File: config.mk
export PLATFORM = ihp-sg13g2
export DESIGN_NAME = fifo_join_pair
export DESIGN_NICKNAME = d
export VERILOG_FILES = /design/src/rtl/fifo_join_pair.sv
export SDC_FILE = /design/constraint.sdc
export NUM_CORES = 1
export LEC_CHECK = 0
export ABC_CLOCK_PERIOD_IN_PS = 2100
export CAP_MARGIN = 20
export CORE_UTILIZATION = 40
export CTS_CLUSTER_DIAMETER = 100
export DETAILED_ROUTE_END_ITERATION = 8
export DONT_BUFFER_PORTS = 1
export PLACE_DENSITY_LB_ADDON = 0.25
export SLEW_MARGIN = 0
export SYNTH_ARGS = -nofsm -noshare
export SYNTH_HDL_FRONTEND = slang
export SYNTH_SLANG_ARGS = --single-unit
File: constraint.sdc
create_clock -name clk -period 2.1 [get_ports clk]
set_input_delay 0.42 -clock clk [delete_from_list [all_inputs] [get_ports clk]]
set_output_delay 0.42 -clock clk [all_outputs]
set_load 0.1 [all_outputs]
File: src/rtl/fifo_join_pair.sv
// Paired TX/RX FIFO for one PIO state machine. TX carries data from the core
// to the state machine. RX carries data from the state machine to the core.
// The two DEPTH-entry banks live in one array: TX owns [0, DEPTH) and RX owns
// [DEPTH, 2*DEPTH). A joined side uses the whole array as one circular buffer.
// Storage is never reset. Only the pointers, counts, read data and flags are.
module fifo_join_pair #(
  parameter int WIDTH = 32,
  parameter int DEPTH = 4
) (
  input  logic                              clk,
  input  logic                              rst,
  input  logic [1:0]                        join_mode,
  input  logic                              tx_push_en,
  input  logic [WIDTH-1:0]                  tx_data_in,
  input  logic                              tx_pop_en,
  output logic [WIDTH-1:0]                  tx_data_out,
  output logic                              tx_empty,
  output logic                              tx_full,
  output logic [$clog2(2*DEPTH):0]          tx_count,
  input  logic                              rx_push_en,
  input  logic [WIDTH-1:0]                  rx_data_in,
  input  logic                              rx_pop_en,
  output logic [WIDTH-1:0]                  rx_data_out,
  output logic                              rx_empty,
  output logic                              rx_full,
  output logic [$clog2(2*DEPTH):0]          rx_count,
  input  logic [3:0]                        flag_clr,
  output logic [3:0]                        flags
);

  localparam int CW = $clog2(2*DEPTH) + 1;
  localparam int PW = $clog2(2*DEPTH);

  typedef enum logic [1:0] {
    MODE_NONE = 2'b00,
    MODE_JTX  = 2'b01,
    MODE_JRX  = 2'b10
  } mode_e;

  logic [WIDTH-1:0] mem [2*DEPTH];

  mode_e            mode_q, mode_s;
  logic [PW-1:0]    tx_wr_q, tx_rd_q, rx_wr_q, rx_rd_q;
  logic [CW-1:0]    tx_cnt_q, rx_cnt_q;
  logic [WIDTH-1:0] tx_dout_q, rx_dout_q;
  logic [3:0]       flags_q, flags_d;

  logic             join_chg_s, tx_act_s, rx_act_s;
  logic [CW-1:0]    tx_cap_s, rx_cap_s;
  logic [PW-1:0]    tx_mask_s, rx_mask_s;
  logic [PW-1:0]    rx_wr_addr_s, rx_rd_addr_s;
  logic             tx_pop_ok_s, tx_push_ok_s, rx_pop_ok_s, rx_push_ok_s;
  logic             tx_over_s, tx_under_s, rx_over_s, rx_under_s;

  // Decode the requested mode (11 is treated as no join) and the per-side capacity.
  always_comb begin
    case (join_mode)
      2'b01:   mode_s = MODE_JTX;
      2'b10:   mode_s = MODE_JRX;
      default: mode_s = MODE_NONE;
    endcase
    case (mode_q)
      MODE_JTX: begin
        tx_cap_s  = CW'(2*DEPTH);
        rx_cap_s  = {CW{1'b0}};
        tx_mask_s = PW'(2*DEPTH-1);
        rx_mask_s = PW'(DEPTH-1);
      end
      MODE_JRX: begin
        tx_cap_s  = {CW{1'b0}};
        rx_cap_s  = CW'(2*DEPTH);
        tx_mask_s = PW'(DEPTH-1);
        rx_mask_s = PW'(2*DEPTH-1);
      end
      default: begin
        tx_cap_s  = CW'(DEPTH);
        rx_cap_s  = CW'(DEPTH);
        tx_mask_s = PW'(DEPTH-1);
        rx_mask_s = PW'(DEPTH-1);
      end
    endcase
  end

  // Accept or reject push/pop on each side and raise the sticky error flags.
  // A disabled side and a join-change cycle both ignore every request.
  always_comb begin
    join_chg_s   = (mode_s != mode_q);
    tx_act_s     = rst && !join_chg_s && (mode_q != MODE_JRX);
    rx_act_s     = rst && !join_chg_s && (mode_q != MODE_JTX);
    tx_pop_ok_s  = tx_act_s && tx_pop_en && !tx_empty;
    tx_push_ok_s = tx_act_s && tx_push_en && (!tx_full || tx_pop_ok_s);
    tx_over_s    = tx_act_s && tx_push_en && tx_full && !tx_pop_ok_s;
    tx_under_s   = tx_act_s && tx_pop_en && tx_empty;
    rx_pop_ok_s  = rx_act_s && rx_pop_en && !rx_empty;
    rx_push_ok_s = rx_act_s && rx_push_en && (!rx_full || rx_pop_ok_s);
    rx_over_s    = rx_act_s && rx_push_en && rx_full && !rx_pop_ok_s;
    rx_under_s   = rx_act_s && rx_pop_en && rx_empty;
    // RX addresses start at the second bank, so the joined RX buffer wraps through bank 0.
    rx_wr_addr_s = rx_wr_q + PW'(DEPTH);
    rx_rd_addr_s = rx_rd_q + PW'(DEPTH);
    // A new error event takes priority over a clear of the same bit.
    flags_d      = (flags_q & ~flag_clr) | {rx_under_s, rx_over_s, tx_under_s, tx_over_s};
  end

  // Status outputs: a disabled side reads as both empty and full.
  always_comb begin
    tx_empty    = (tx_cnt_q == {CW{1'b0}});
    rx_empty    = (rx_cnt_q == {CW{1'b0}});
    tx_full     = (mode_q == MODE_JRX) || (tx_cnt_q == tx_cap_s);
    rx_full     = (mode_q == MODE_JTX) || (rx_cnt_q == rx_cap_s);
    tx_count    = tx_cnt_q;
    rx_count    = rx_cnt_q;
    tx_data_out = tx_dout_q;
    rx_data_out = rx_dout_q;
    flags       = flags_q;
  end

  // Word storage. It has no reset, and a write is only ever made into a free slot.
  always_ff @(posedge clk) begin
    if (tx_push_ok_s) mem[tx_wr_q] <= tx_data_in;
    if (rx_push_ok_s) mem[rx_wr_addr_s] <= rx_data_in;
  end

  // Pointers, counts, registered read data, mode and flags.
  always_ff @(posedge clk) begin
    mode_q <= mode_s;
    if (!rst) begin
      tx_wr_q   <= {PW{1'b0}};
      tx_rd_q   <= {PW{1'b0}};
      rx_wr_q   <= {PW{1'b0}};
      rx_rd_q   <= {PW{1'b0}};
      tx_cnt_q  <= {CW{1'b0}};
      rx_cnt_q  <= {CW{1'b0}};
      tx_dout_q <= {WIDTH{1'b0}};
      rx_dout_q <= {WIDTH{1'b0}};
      flags_q   <= 4'b0000;
    end else begin
      flags_q <= flags_d;
      if (join_chg_s) begin
        tx_wr_q  <= {PW{1'b0}};
        tx_rd_q  <= {PW{1'b0}};
        rx_wr_q  <= {PW{1'b0}};
        rx_rd_q  <= {PW{1'b0}};
        tx_cnt_q <= {CW{1'b0}};
        rx_cnt_q <= {CW{1'b0}};
      end else begin
        if (tx_push_ok_s) tx_wr_q <= (tx_wr_q + PW'(1)) & tx_mask_s;
        if (rx_push_ok_s) rx_wr_q <= (rx_wr_q + PW'(1)) & rx_mask_s;
        if (tx_pop_ok_s) begin
          tx_dout_q <= mem[tx_rd_q];
          tx_rd_q   <= (tx_rd_q + PW'(1)) & tx_mask_s;
        end
        if (rx_pop_ok_s) begin
          rx_dout_q <= mem[rx_rd_addr_s];
          rx_rd_q   <= (rx_rd_q + PW'(1)) & rx_mask_s;
        end
        tx_cnt_q <= tx_cnt_q + CW'(tx_push_ok_s) - CW'(tx_pop_ok_s);
        rx_cnt_q <= rx_cnt_q + CW'(rx_push_ok_s) - CW'(rx_pop_ok_s);
      end
    end
  end

endmodule

**Word level (Yosys, flattened, before mapping)**

Memories as Yosys holds them, arrays and structs flattened. A register that Yosys moved wholly into a read port is not among the register bits.
Cells that the tools add are included.

- Add/sub/neg operators: 10
- Equal/unequal tests: 9
- Muxes and demuxes: 9
- Bitwise gates (word level): 9
- Reduce and logical (&&, ||, !) cells: 35

Operators by type and width:

| kind | count |
|---|---|
| $logic_and A1 B1 Y1 | 17 |
| $pmux W4 S2 | 2 |
| $add A3 B1 Y3 const B | 4 |
| $and A3 B3 Y3 | 4 |
| $logic_not A1 Y1 | 9 |
| $add A4 B1 Y4 | 2 |
| $eq A4 B4 Y1 | 2 |
| $logic_not A4 Y1 | 2 |
| $sub A4 B1 Y4 | 2 |
| $add A3 B3 Y3 const B | 2 |
| $mux W3 | 2 |
| $and A4 B4 Y4 | 1 |
| $eq A2 B1 Y1 const B | 2 |
| $eq A2 B2 Y1 const B | 2 |
| $logic_or A1 B1 Y1 | 4 |
| $mux W1 | 4 |
| $not A4 Y4 | 1 |
| $or A4 B4 Y4 | 1 |
| $pmux W2 S2 | 1 |
| $reduce_and A2 Y1 | 2 |
| $ne A2 B1 Y1 const B | 1 |
| $ne A2 B2 Y1 | 1 |
| $ne A2 B2 Y1 const B | 1 |
| $not A1 Y1 | 2 |
| $reduce_or A2 Y1 | 1 |

- Flip-flop bits (word level): 26
- RAM bits: 256
- Input bits: 76
- Output and inout port bits: 80
- Logic and storage cells: 81
- Memories kept: 1

Memory list:

| memory | words | width | rd ports | clocked after Yosys merged registers in | wr ports | RTL line | source |
|---|---|---|---|---|---|---|---|
| mem | 8 | 32 | 2 | 2 | 2 | 40 | `logic [WIDTH-1:0] mem [2*DEPTH];` |

**Logic depth before layout (Yosys ltp)**

Gate-level depths: netlist of run 1.

- Depth after elaboration: 12
- Gate-level depth with buffers: 12
- Gate-level depth less buffers: 6

**Worst setup path after synthesis of run 1**

OpenSTA, ideal clock, no wires.

- Path kind: flip-flop to flip-flop
- Start: register tx_cnt_q[0] (netlist: tx_count[0])
- End: memory mem[4][10]
- Data arrival time: 2.199 ns
- Data required time: 1.978 ns
- Setup slack: -0.221 ns
- Stages on the path, launching flop included: 10
- Path buffers: 4
- Period minus slack after synthesis: 2.321 ns
- Path through: dfrbpq_1 > buf_4 > nor4_2 > nor2b_1 > buf_4 > o21ai_1 > buf_2 > buf_4 > mux2_1 > mux2_1

RTL lines:

| item | RTL line | source |
|---|---|---|
| start, declared | 44 | `logic [CW-1:0] tx_cnt_q, rx_cnt_q;` |
| start signal, assigned | 132 | `tx_cnt_q <= {CW{1'b0}};` |
| start signal, assigned | 144 | `tx_cnt_q <= {CW{1'b0}};` |
| start signal, assigned | 157 | `tx_cnt_q <= tx_cnt_q + CW'(tx_push_ok_s) - CW'(tx_pop_ok_s);` |
| end, declared | 40 |  |

==> flow_summary_export.csv, run 1 <==
group,metric,value,unit
critical_path,r2r_end,"mem[7][9]$_DFFE_PP_",
detailed_routing,postRouteAntennaNets,0,
grt,gr-total-overflow,0,
clock_network,cts-root-buf,"buf_16",
critical_path,worstPathMaxFanout,8,
critical_path,worstPathArrival,2.14,ns
logic_synthesis,yosys_register_bits,346,
clock_network,hold_buffers,0,
clock_network,cts_buffer_depth,3,
die,die_area,120000,sq um
detailed_routing,dr_wl_metal4,1.70,mm
finish,mostFrequentLayoutCell,"mux2_1",
run,maxCapViolations,0,
finish,final_area,43300,sq um
logic_synthesis,syn_inst,1781,
finish,areaGrowthSynthToFinish,11.4,%
critical_path,r2r_start,"mode_q[1]$_DFF_P_",
clock_network,clock_sinks,346,
detailed_routing,postRouteWirelength,86.0,mm
outcome,status,"completed",
finish,drive_above_1_share,0.0809,
critical_path,critPathLaunch,"mode_q[1]$_DFF_P_",
clock_network,cts_setup_buffers,0,
grt,grt_antenna_before_repair,0,
placement,placed_area,40600,sq um
finish,layout.cells.non_filler,2189,
sta,skew,0.00621,ns
clock_network,cts.clk_slew.worst_paths,0.03,ns
finish,final_util,0.449,
grt,grt_first_pass_wirelength,126,mm
detailed_routing,first_iter_violations,708,
detailed_routing,wl_per_cell,39.3,um
grt,grt_pass1_vias,15205,
critical_path,cp-endpoint,"mem[7][9]$_DFFE_PP_",
finish,layout_common_cells,"mux2_1 (484), tiehi (346), dfrbpq_1 (339)",
detailed_routing,wl_metal2,43.5,mm
die,io_pins,156,
die,initial_core_util,0.403,
die,die_h,347,um
logic_synthesis,syn_avg_cell_area,21.8,sq um
sta,timing.final.hold_violations,0,
power,power,17.5,mW
critical_path,rrSetupSlack,0.13,ns
placement,globalplace.congestion,0.485,
sta,rsz0062_at_grt,"no",
logic_synthesis,netlist_area,38800,sq um
sta,min_period,1.97,ns
clock_network,clock_latency,0.29,ns
placement,post-dp-hpwl,65.8,mm
detailed_routing,highest_layer,"Metal4",
die,rows,82,
logic_synthesis,synth_cell_type_count,38,
grt,grt_max_degree,9,
detailed_routing,dr.pass1.iters,4,
die,taps,0,
placement,dp.cells,2129,
power,leakage,3590,nW
logic_synthesis,synth_top_area_frac,0.436,
clock_network,numCtsBuffers,53,
logic_synthesis,yosysTopAreaCell,"dfrbpq_1",
sta,tightest_slew,0.564,ns
detailed_routing,num_vias,14242,
detailed_routing,drt-vias-per-instance,6.51,
power,pwr_density_cell,405,nW/um^2
detailed_routing,wl_metal3,40.7,mm
logic_synthesis,yosysSeqAreaShare,0.436,
critical_path,path_class,"flop to flop",
logic_synthesis,synth-main-ff-cell,"dfrbpq_1",
sta,drv_fanout,0,
grt,grt_usage,0.0919,
sta,slew_headroom,0.775,
critical_path,reg2regPathDepth,10,
logic_synthesis,synthTopCellsByArea,"dfrbpq_1 (44%), mux2_1 (23%), mux4_1 (13%)",
die,core_area,96400,sq um
placement,place_ws,0.160,ns
sta,fin_ws,0.127,ns
worst_hold_path,min-delay-path-class,"input port to flop",
clock_network,ctsHtreeMaxLevel,3,
clock_network,cts_tree,"done",
clock_network,post_cts_resized,0,
critical_path,startpoint_type,"flop",
sta,setup_viol,0,
placement,io_buffers,0,
die,dieWidth,347,um
detailed_routing,drc,0,
power,ir_drop,0.00753,V
sta,max_freq,507,MHz
finish,layout.nets,2261,
sta,finalCritPeriodShare,0.939,
critical_path,critPathRequiredTime,2.27,ns
finish,num_antenna_cells,0,
critical_path,cp-end-kind,"flop",
logic_synthesis,ys_warn_count,1,
worst_hold_path,whs_path_depth,1,
sta,maxSlewViolCount,0,
## critical path: stages (launching register included)
cell and delay, ns:
dfrbpq_1 0.24, buf_1 0.19, nand3b_1 0.12, o21ai_1 0.05, a22oi_1 0.12, buf_1 0.18
o21ai_1 0.16, buf_2 0.17, buf_1 0.26, mux2_1 0.23, mux2_1 0.12
## metrics by stage
| step | setup TNS [ns] | hold slack, ns |
|---|---|---|
| 2_1_floorplan | -11.00 | 0.294 |
| 3_5_place_dp | 0 | 0.316 |
| 6_report | 0 | 0.190 |
| 4_1_cts | 0 | 0.137 |
| 3_3_place_gp | 0 | 0.307 |
| 5_1_grt | 0 | 0.134 |
## area by class of cell
type                    instances  area, sq um
inverters                      12         67.1
fillers                      5521        53100
flip-flops and latches        346        17000
clock buffers                  58         2630
tie cells                     346         2510
repair buffers                247         2350
multi-input cells            1179        18800
clock inverters                 1         5.44
## metal layers
metal	GRT usage	up-vias
Metal3	0.157	257
Metal1	-	7325
Metal2	0.215	6660
Metal4	0.00112	0
Metal5	0	-
## state kept, by name (all words and copies together) (netlist names)
register / cells
mem: 256
rx_data_out: 32
tx_data_out: 32
flags: 4
rx_count: 4
tx_count: 4
rx_rd_q: 3
rx_wr_q: 3
tx_rd_q: 3
tx_wr_q: 3
mode_q: 2
## cell usage after synthesis (2+ instances only)
library cell and n:
a22oi_1 5, a21oi_1 42, xnor2_1 6, o21ai_1 54, or4_1 3, nand3_1 75
nand3b_1 4, buf_2 49, dfrbpq_1 346, mux2_1 484, nor3_2 3, buf_1 129
nand2_2 2, nor4_1 15, and2_1 5, buf_16 16, nand2_1 78, buf_4 22
nand4_1 39, xor2_1 6, nor2_1 119, nand2b_1 12, nor2b_1 44, inv_1 11
mux4_1 128, or2_1 3, a21o_1 3, nor4_2 4, nor3_1 39, buf_8 27
## kinds of logic after synthesis
kind of cell           synth area share
AO/OA/AOI/OAI                    0.0252
AND/OR/NAND/NOR                   0.102
flip-flops                        0.436
XOR/XNOR                        0.00448
multiplexers                      0.352
other                          0.000187
buffers and inverters            0.0806
## power by group
part	switching (mW)	internal, mW	total, mW
logic	0.618	1.09	1.71
clock network	2.09	4.01	6.11
registers	0.252	9.47	9.72
total	2.96	14.6	17.5
## how the worst min path moves through the flow
stage | slack, ns | from | end
floorplan | 0.29 | mem[1][4]$_DFFE_PP_ | mem[1][4]$_DFFE_PP_
global placement | 0.31 | mem[1][2]$_DFFE_PP_ | mem[1][2]$_DFFE_PP_
detailed placement | 0.32 | mem[1][3]$_DFFE_PP_ | mem[1][3]$_DFFE_PP_
CTS | 0.14 | join_mode[1] | mode_q[0]$_DFF_P_
global route | 0.13 | join_mode[1] | mode_q[0]$_DFF_P_
finish | 0.19 | join_mode[1] | mode_q[0]$_DFF_P_
Power figures use the tool's default switching activity.
==> run 2: changes to the inputs <==
Settings changed: ABC_CLOCK_PERIOD_IN_PS 2100 to 2500.
Clock period 2.1 ns to 2.5 ns, I/O delays scaled along.
==> run 2 against run 1 <==
Register-to-register slack better by 0.22 ns. Critical path depth fell by 1. Die area is the same. Sequential power fell by 16%. Combinational power shrank 18%. Via count is 0.15% lower. Hold slack improved by 0.081 ns. Cell area fell by 0.86%. Worst setup slack improved by 0.22 ns. Final cell count decreased by 0.59%. Sequential share of layout area up 0.31 points. Critical endpoint is now mem[6][26]$_DFFE_PP_. Largest cell class unchanged. Highest routed layer is now Metal5.
==> flow_summary_export.csv, run 2 (synthesized netlist as in run 1, its figures left out) <==
group,metric,value,unit
outcome,status,"completed",
critical_path,r2r_start,"mode_q[1]$_DFF_P_",
clock_network,hold_buffers,0,
power,leakage,3610,nW
sta,setup_viol,0,
finish,drive_above_1_share,0.0588,
sta,tns,0,ns
critical_path,cpPeakStageDelay,0.36,ns
worst_hold_path,min-delay-path-class,"input port to flop",
critical_path,cp-endpoint,"mem[6][26]$_DFFE_PP_",
critical_path,path_common_cell,"buf_1",
die,die_h,347,um
critical_path,rrSetupSlack,0.35,ns
finish,largest_reg_flops,256,
power,pwr_density_cell,343,nW/um^2
detailed_routing,drc,0,
clock_network,cts_setup_buffers,0,
power,ir_drop,0.00575,V
clock_network,cts_buffer_depth,3,
clock_network,numCtsBuffers,53,
detailed_routing,dr_wl_metal4,2.23,mm
finish,mostFrequentLayoutCell,"mux2_1",
grt,grt_pass1_vias,15065,
die,initial_core_util,0.403,
run,maxCapViolations,0,
sta,slew_headroom,0.785,
finish,layout_common_cells,"mux2_1 (484), dfrbpq_1 (346), tiehi (346)",
die,die_area,120000,sq um
clock_network,ctsHtreeMaxLevel,3,
finish,areaGrowthSynthToFinish,10.5,%
grt,grt_antenna_before_repair,0,
finish,filler_cell_count,5497,
critical_path,cp_slowest_cell,"buf_1",
placement,post-dp-hpwl,64.8,mm
sta,timing.final.hold_violations,0,
critical_path,worstPathMaxFanout,8,
die,rows,82,
sta,skew,0.00877,ns
clock_network,cts-root-buf,"buf_16",
critical_path,reg2regPathDepth,9,
sta,max_freq,465,MHz
detailed_routing,first_iter_violations,696,
finish,layout.nets,2248,
die,dieWidth,347,um
placement,place_ws,0.355,ns
detailed_routing,postRouteWirelength,85.4,mm
die,taps,0,
grt,gr-total-overflow,0,
worst_hold_path,whs_path_depth,1,
detailed_routing,postRouteAntennaNets,0,
clock_network,post_cts_resized,0,
detailed_routing,wl_metal2,42.6,mm
sta,min_period,2.15,ns
critical_path,critPathRequiredTime,2.66,ns
finish,regMostFlops,"mem",
sta,drv_fanout,0,
sta,maxSlewViolCount,0,
sta,rsz0062_at_grt,"no",
sta,fin_hold_ws,0.271,ns
critical_path,path_cells,"buf_1, inv_1, a22oi_1, nor3_2, nor2_2, nand4_1, buf_1, buf_1, mux2_1",
detailed_routing,highest_layer,"Metal5",
die,core_area,96400,sq um
finish,layout.cells.non_filler,2176,
placement,io_buffers,0,
detailed_routing,wl_metal3,40.6,mm
clock_network,cts_tree,"done",
detailed_routing,wl_per_cell,39.3,um
sta,tightest_slew,0.539,ns
detailed_routing,num_vias,14220,
critical_path,path_class,"flop to flop",
critical_path,r2r_end,"mem[6][26]$_DFFE_PP_",
finish,num_antenna_cells,0,
clock_network,clock_latency,0.29,ns
placement,dp.cells,2117,
placement,globalplace.congestion,0.490,
sta,fin_ws,0.351,ns
detailed_routing,dr.pass1.iters,5,
critical_path,critPathLaunch,"mode_q[1]$_DFF_P_",
grt,grt_usage,0.0909,
grt,grt_max_degree,9,
critical_path,cp-end-kind,"flop",
critical_path,worstPathArrival,2.31,ns
die,io_pins,156,
critical_path,startpoint_type,"flop",
detailed_routing,drt-vias-per-instance,6.53,
clock_network,cts.clk_slew.worst_paths,0.03,ns
worst_hold_path,min-delay-start,"join_mode[1]",
clock_network,clock_sinks,346,
sta,finalCritPeriodShare,0.860,
grt,grt_first_pass_wirelength,124,mm
==> run 2: cell types whose count changed in the layout (fill, tap and decap cells not counted), sizes merged <==
cell  delta
buf     -13
==> run 2: per-layer routing <==
metal	up-vias	global-route usage
Metal3	258	0.157
Metal5	-	0
Metal4	4	0.00336
Metal1	7282	-
Metal2	6676	0.208
==> run 2: cell type report <==
class | instances | area (sq um) | area share
clock buffer | 58 | 2630 | 0.0613
clock inverter | 1 | 5.44 | 0.000127
inverter | 12 | 67.1 | 0.00156
multi-input combinational | 1179 | 18800 | 0.437
sequential | 346 | 17000 | 0.395
tie | 346 | 2510 | 0.0585
timing repair buffer | 234 | 1990 | 0.0464
==> run 2: worst min path at each step <==
stage,to,slack [ns]
6_report,mode_q[0]$_DFF_P_,0.27
5_1_grt,mode_q[0]$_DFF_P_,0.21
4_1_cts,mode_q[0]$_DFF_P_,0.21
3_5_place_dp,mem[1][20]$_DFFE_PP_,0.31
3_3_place_gp,mem[1][31]$_DFFE_PP_,0.30
2_1_floorplan,mem[1][4]$_DFFE_PP_,0.29
==> run 2: where the power goes <==
part / internal (mW) / total, mW / switching, mW
Combinational: 0.915 / 1.41 / 0.491
Sequential: 7.95 / 8.17 / 0.216
Clock: 3.37 / 5.13 / 1.76
Total: 12.2 / 14.7 / 2.46
==> run 2: per-stage QoR <==
stage | cell area (sq um) | util | power (mW)
finish | 42900 | 0.445 | 14.7
global route | 42900 | 0.445 | 15.1
CTS | 42900 | 0.445 | 14.7
detailed placement | 40300 | 0.418 | 9.62
global placement | 40300 | 0.418 | 9.59
floorplan | 41400 | - | 9.42
==> run 2: critical path: cells and delay by family (launching register included) <==
family	cells	cell delay, ns
buf+inv	4	0.94
mux	1	0.24
flops	1	0.23
compound gates	1	0.11
simple gates	3	0.49
==> run 3: changes to the inputs <==
Settings changed: CORE_UTILIZATION 40 to 24.
==> run 3 against run 2 <==
Die area increased by 59%. Critical path type is now flop to output port. Wire length increased by 13%. Sequential share of layout area about the same. Sequential power about the same. Core utilization decreased by 18 points.
==> flow_summary_export.csv, run 3 (synthesized netlist as in run 1, its figures left out) <==
group,metric,value,unit
detailed_routing,postRouteWirelength,96.3,mm
detailed_routing,drc,0,
critical_path,cp-end-kind,"output port",
sta,timing.final.hold_violations,0,
finish,largest_reg_flops,256,
clock_network,cts.clk_slew.worst_paths,0.03,ns
critical_path,reg2regPathDepth,9,
placement,io_buffers,0,
detailed_routing,wl_per_cell,44.1,um
finish,mostFrequentLayoutCell,"mux2_1",
clock_network,clock_sinks,346,
critical_path,worstPathMaxFanout,7,
die,taps,0,
die,core_area,161000,sq um
clock_network,post_cts_resized,0,
clock_network,cts_tree,"done",
worst_hold_path,whs_path_depth,1,
finish,filler_cell_count,10675,
critical_path,startpoint_type,"flop",
clock_network,ctsHtreeMaxLevel,3,
sta,fin_ws,0.433,ns
placement,globalplace.congestion,0.483,
run,maxCapViolations,0,
die,rows,106,
finish,final_area,43000,sq um
detailed_routing,wl_metal2,48.5,mm
sta,finalCritPeriodShare,0.827,
placement,placed_area,40300,sq um
clock_network,hold_buffers,0,
finish,layout_common_cells,"mux2_1 (484), dfrbpq_1 (346), tiehi (346)",
detailed_routing,first_iter_violations,508,
finish,areaGrowthSynthToFinish,10.6,%
power,leakage,7610,nW
die,die_area,191000,sq um
sta,setup_viol,0,
sta,tns,0,ns
placement,dp.cells,2122,
sta,slew_headroom,0.780,
grt,grt_usage,0.0645,
placement,place_ws,0.369,ns
finish,layout.cells.non_filler,2185,
worst_hold_path,min-delay-path-class,"input port to flop",
critical_path,worstPathArrival,1.57,ns
critical_path,path_cells,"buf_2, nand3b_1, o21ai_1, a22oi_1, buf_1, inv_1",
sta,drv_fanout,0,
sta,skew,0.00741,ns
clock_network,cts_buffer_depth,3,
critical_path,cp_slowest_cell,"inv_1",
grt,grt_max_degree,9,
detailed_routing,dr.pass1.iters,4,
detailed_routing,num_vias,14152,
detailed_routing,postRouteAntennaNets,0,
finish,num_antenna_cells,0,
clock_network,clock_latency,0.29,ns
sta,min_period,2.07,ns
clock_network,numCtsBuffers,54,
power,power,14.9,mW
critical_path,cpPeakStageDelay,0.35,ns
grt,grt_antenna_before_repair,0,
finish,final_util,0.267,
placement,post-dp-hpwl,74.2,mm
outcome,status,"completed",
clock_network,cts-root-buf,"buf_16",
detailed_routing,drt-vias-per-instance,6.48,
finish,layout.nets,2254,
die,die_h,437,um
die,initial_core_util,0.241,
grt,grt_pass1_vias,15354,
detailed_routing,wl_metal3,47.0,mm
finish,regMostFlops,"mem",
power,pwr_density_cell,346,nW/um^2
sta,fin_hold_ws,0.260,ns
critical_path,critPathRequiredTime,2.00,ns
sta,max_freq,484,MHz
die,io_pins,156,
critical_path,path_class,"flop to output port",
sta,tightest_slew,0.553,ns
grt,grt_first_pass_wirelength,136,mm
sta,rsz0062_at_grt,"no",
power,ir_drop,0.00609,V
die,dieWidth,437,um
finish,drive_above_1_share,0.0654,
clock_network,cts_setup_buffers,0,
detailed_routing,dr_wl_metal4,793,um
sta,maxSlewViolCount,0,
grt,gr-total-overflow,0,
## run 3: cell count changes in the layout (fill, tap and decap cells not counted), sizes merged
cell  change
buf       +6
inv       +3
## run 3: final timing paths
path	start	slack (ns)	to
min	join_mode[1]	0.26	mode_q[0]$_DFF_P_
min reg2reg	mem[1][24]$_DFFE_PP_	0.32	mem[1][24]$_DFFE_PP_
max	mode_q[1]$_DFF_P_	0.43	tx_full
max reg2reg	mode_q[1]$_DFF_P_	0.44	mem[1][17]$_DFFE_PP_
## run 3: final cells by class
| cell class | instances | area [sq um] | area share |
|---|---|---|---|
| Clock inverter | 4 | 25.4 | 0.000591 |
| Clock buffer | 59 | 2650 | 0.0618 |
| Timing Repair Buffer | 239 | 1990 | 0.0463 |
| Inverter | 12 | 67.1 | 0.00156 |
| Multi-Input combinational cell | 1179 | 18800 | 0.437 |
| Sequential cell | 346 | 17000 | 0.395 |
| Tie cell | 346 | 2510 | 0.0585 |
## run 3: worst max-delay path: cells and delay by family (launching register included)
family	cells	cell delay (ns)
buffers and inverters	3	0.64
AO/OA/AOI/OAI	2	0.28
flip-flops	1	0.24
AND/OR/NAND/NOR	1	0.10
## run 3: where the power goes
group,switching (mW),internal (mW)
Clock,1.83,3.41
Combinational,0.534,0.916
Sequential,0.218,7.95
## run 3: routing by layer
layer,global-route usage,share of wire,vias up
Metal1,-,-,7308
Metal2,0.144,0.50,6716
Metal3,0.116,0.49,124
Metal4,0.000218,0.0082,4
Metal5,0,0.00040,-
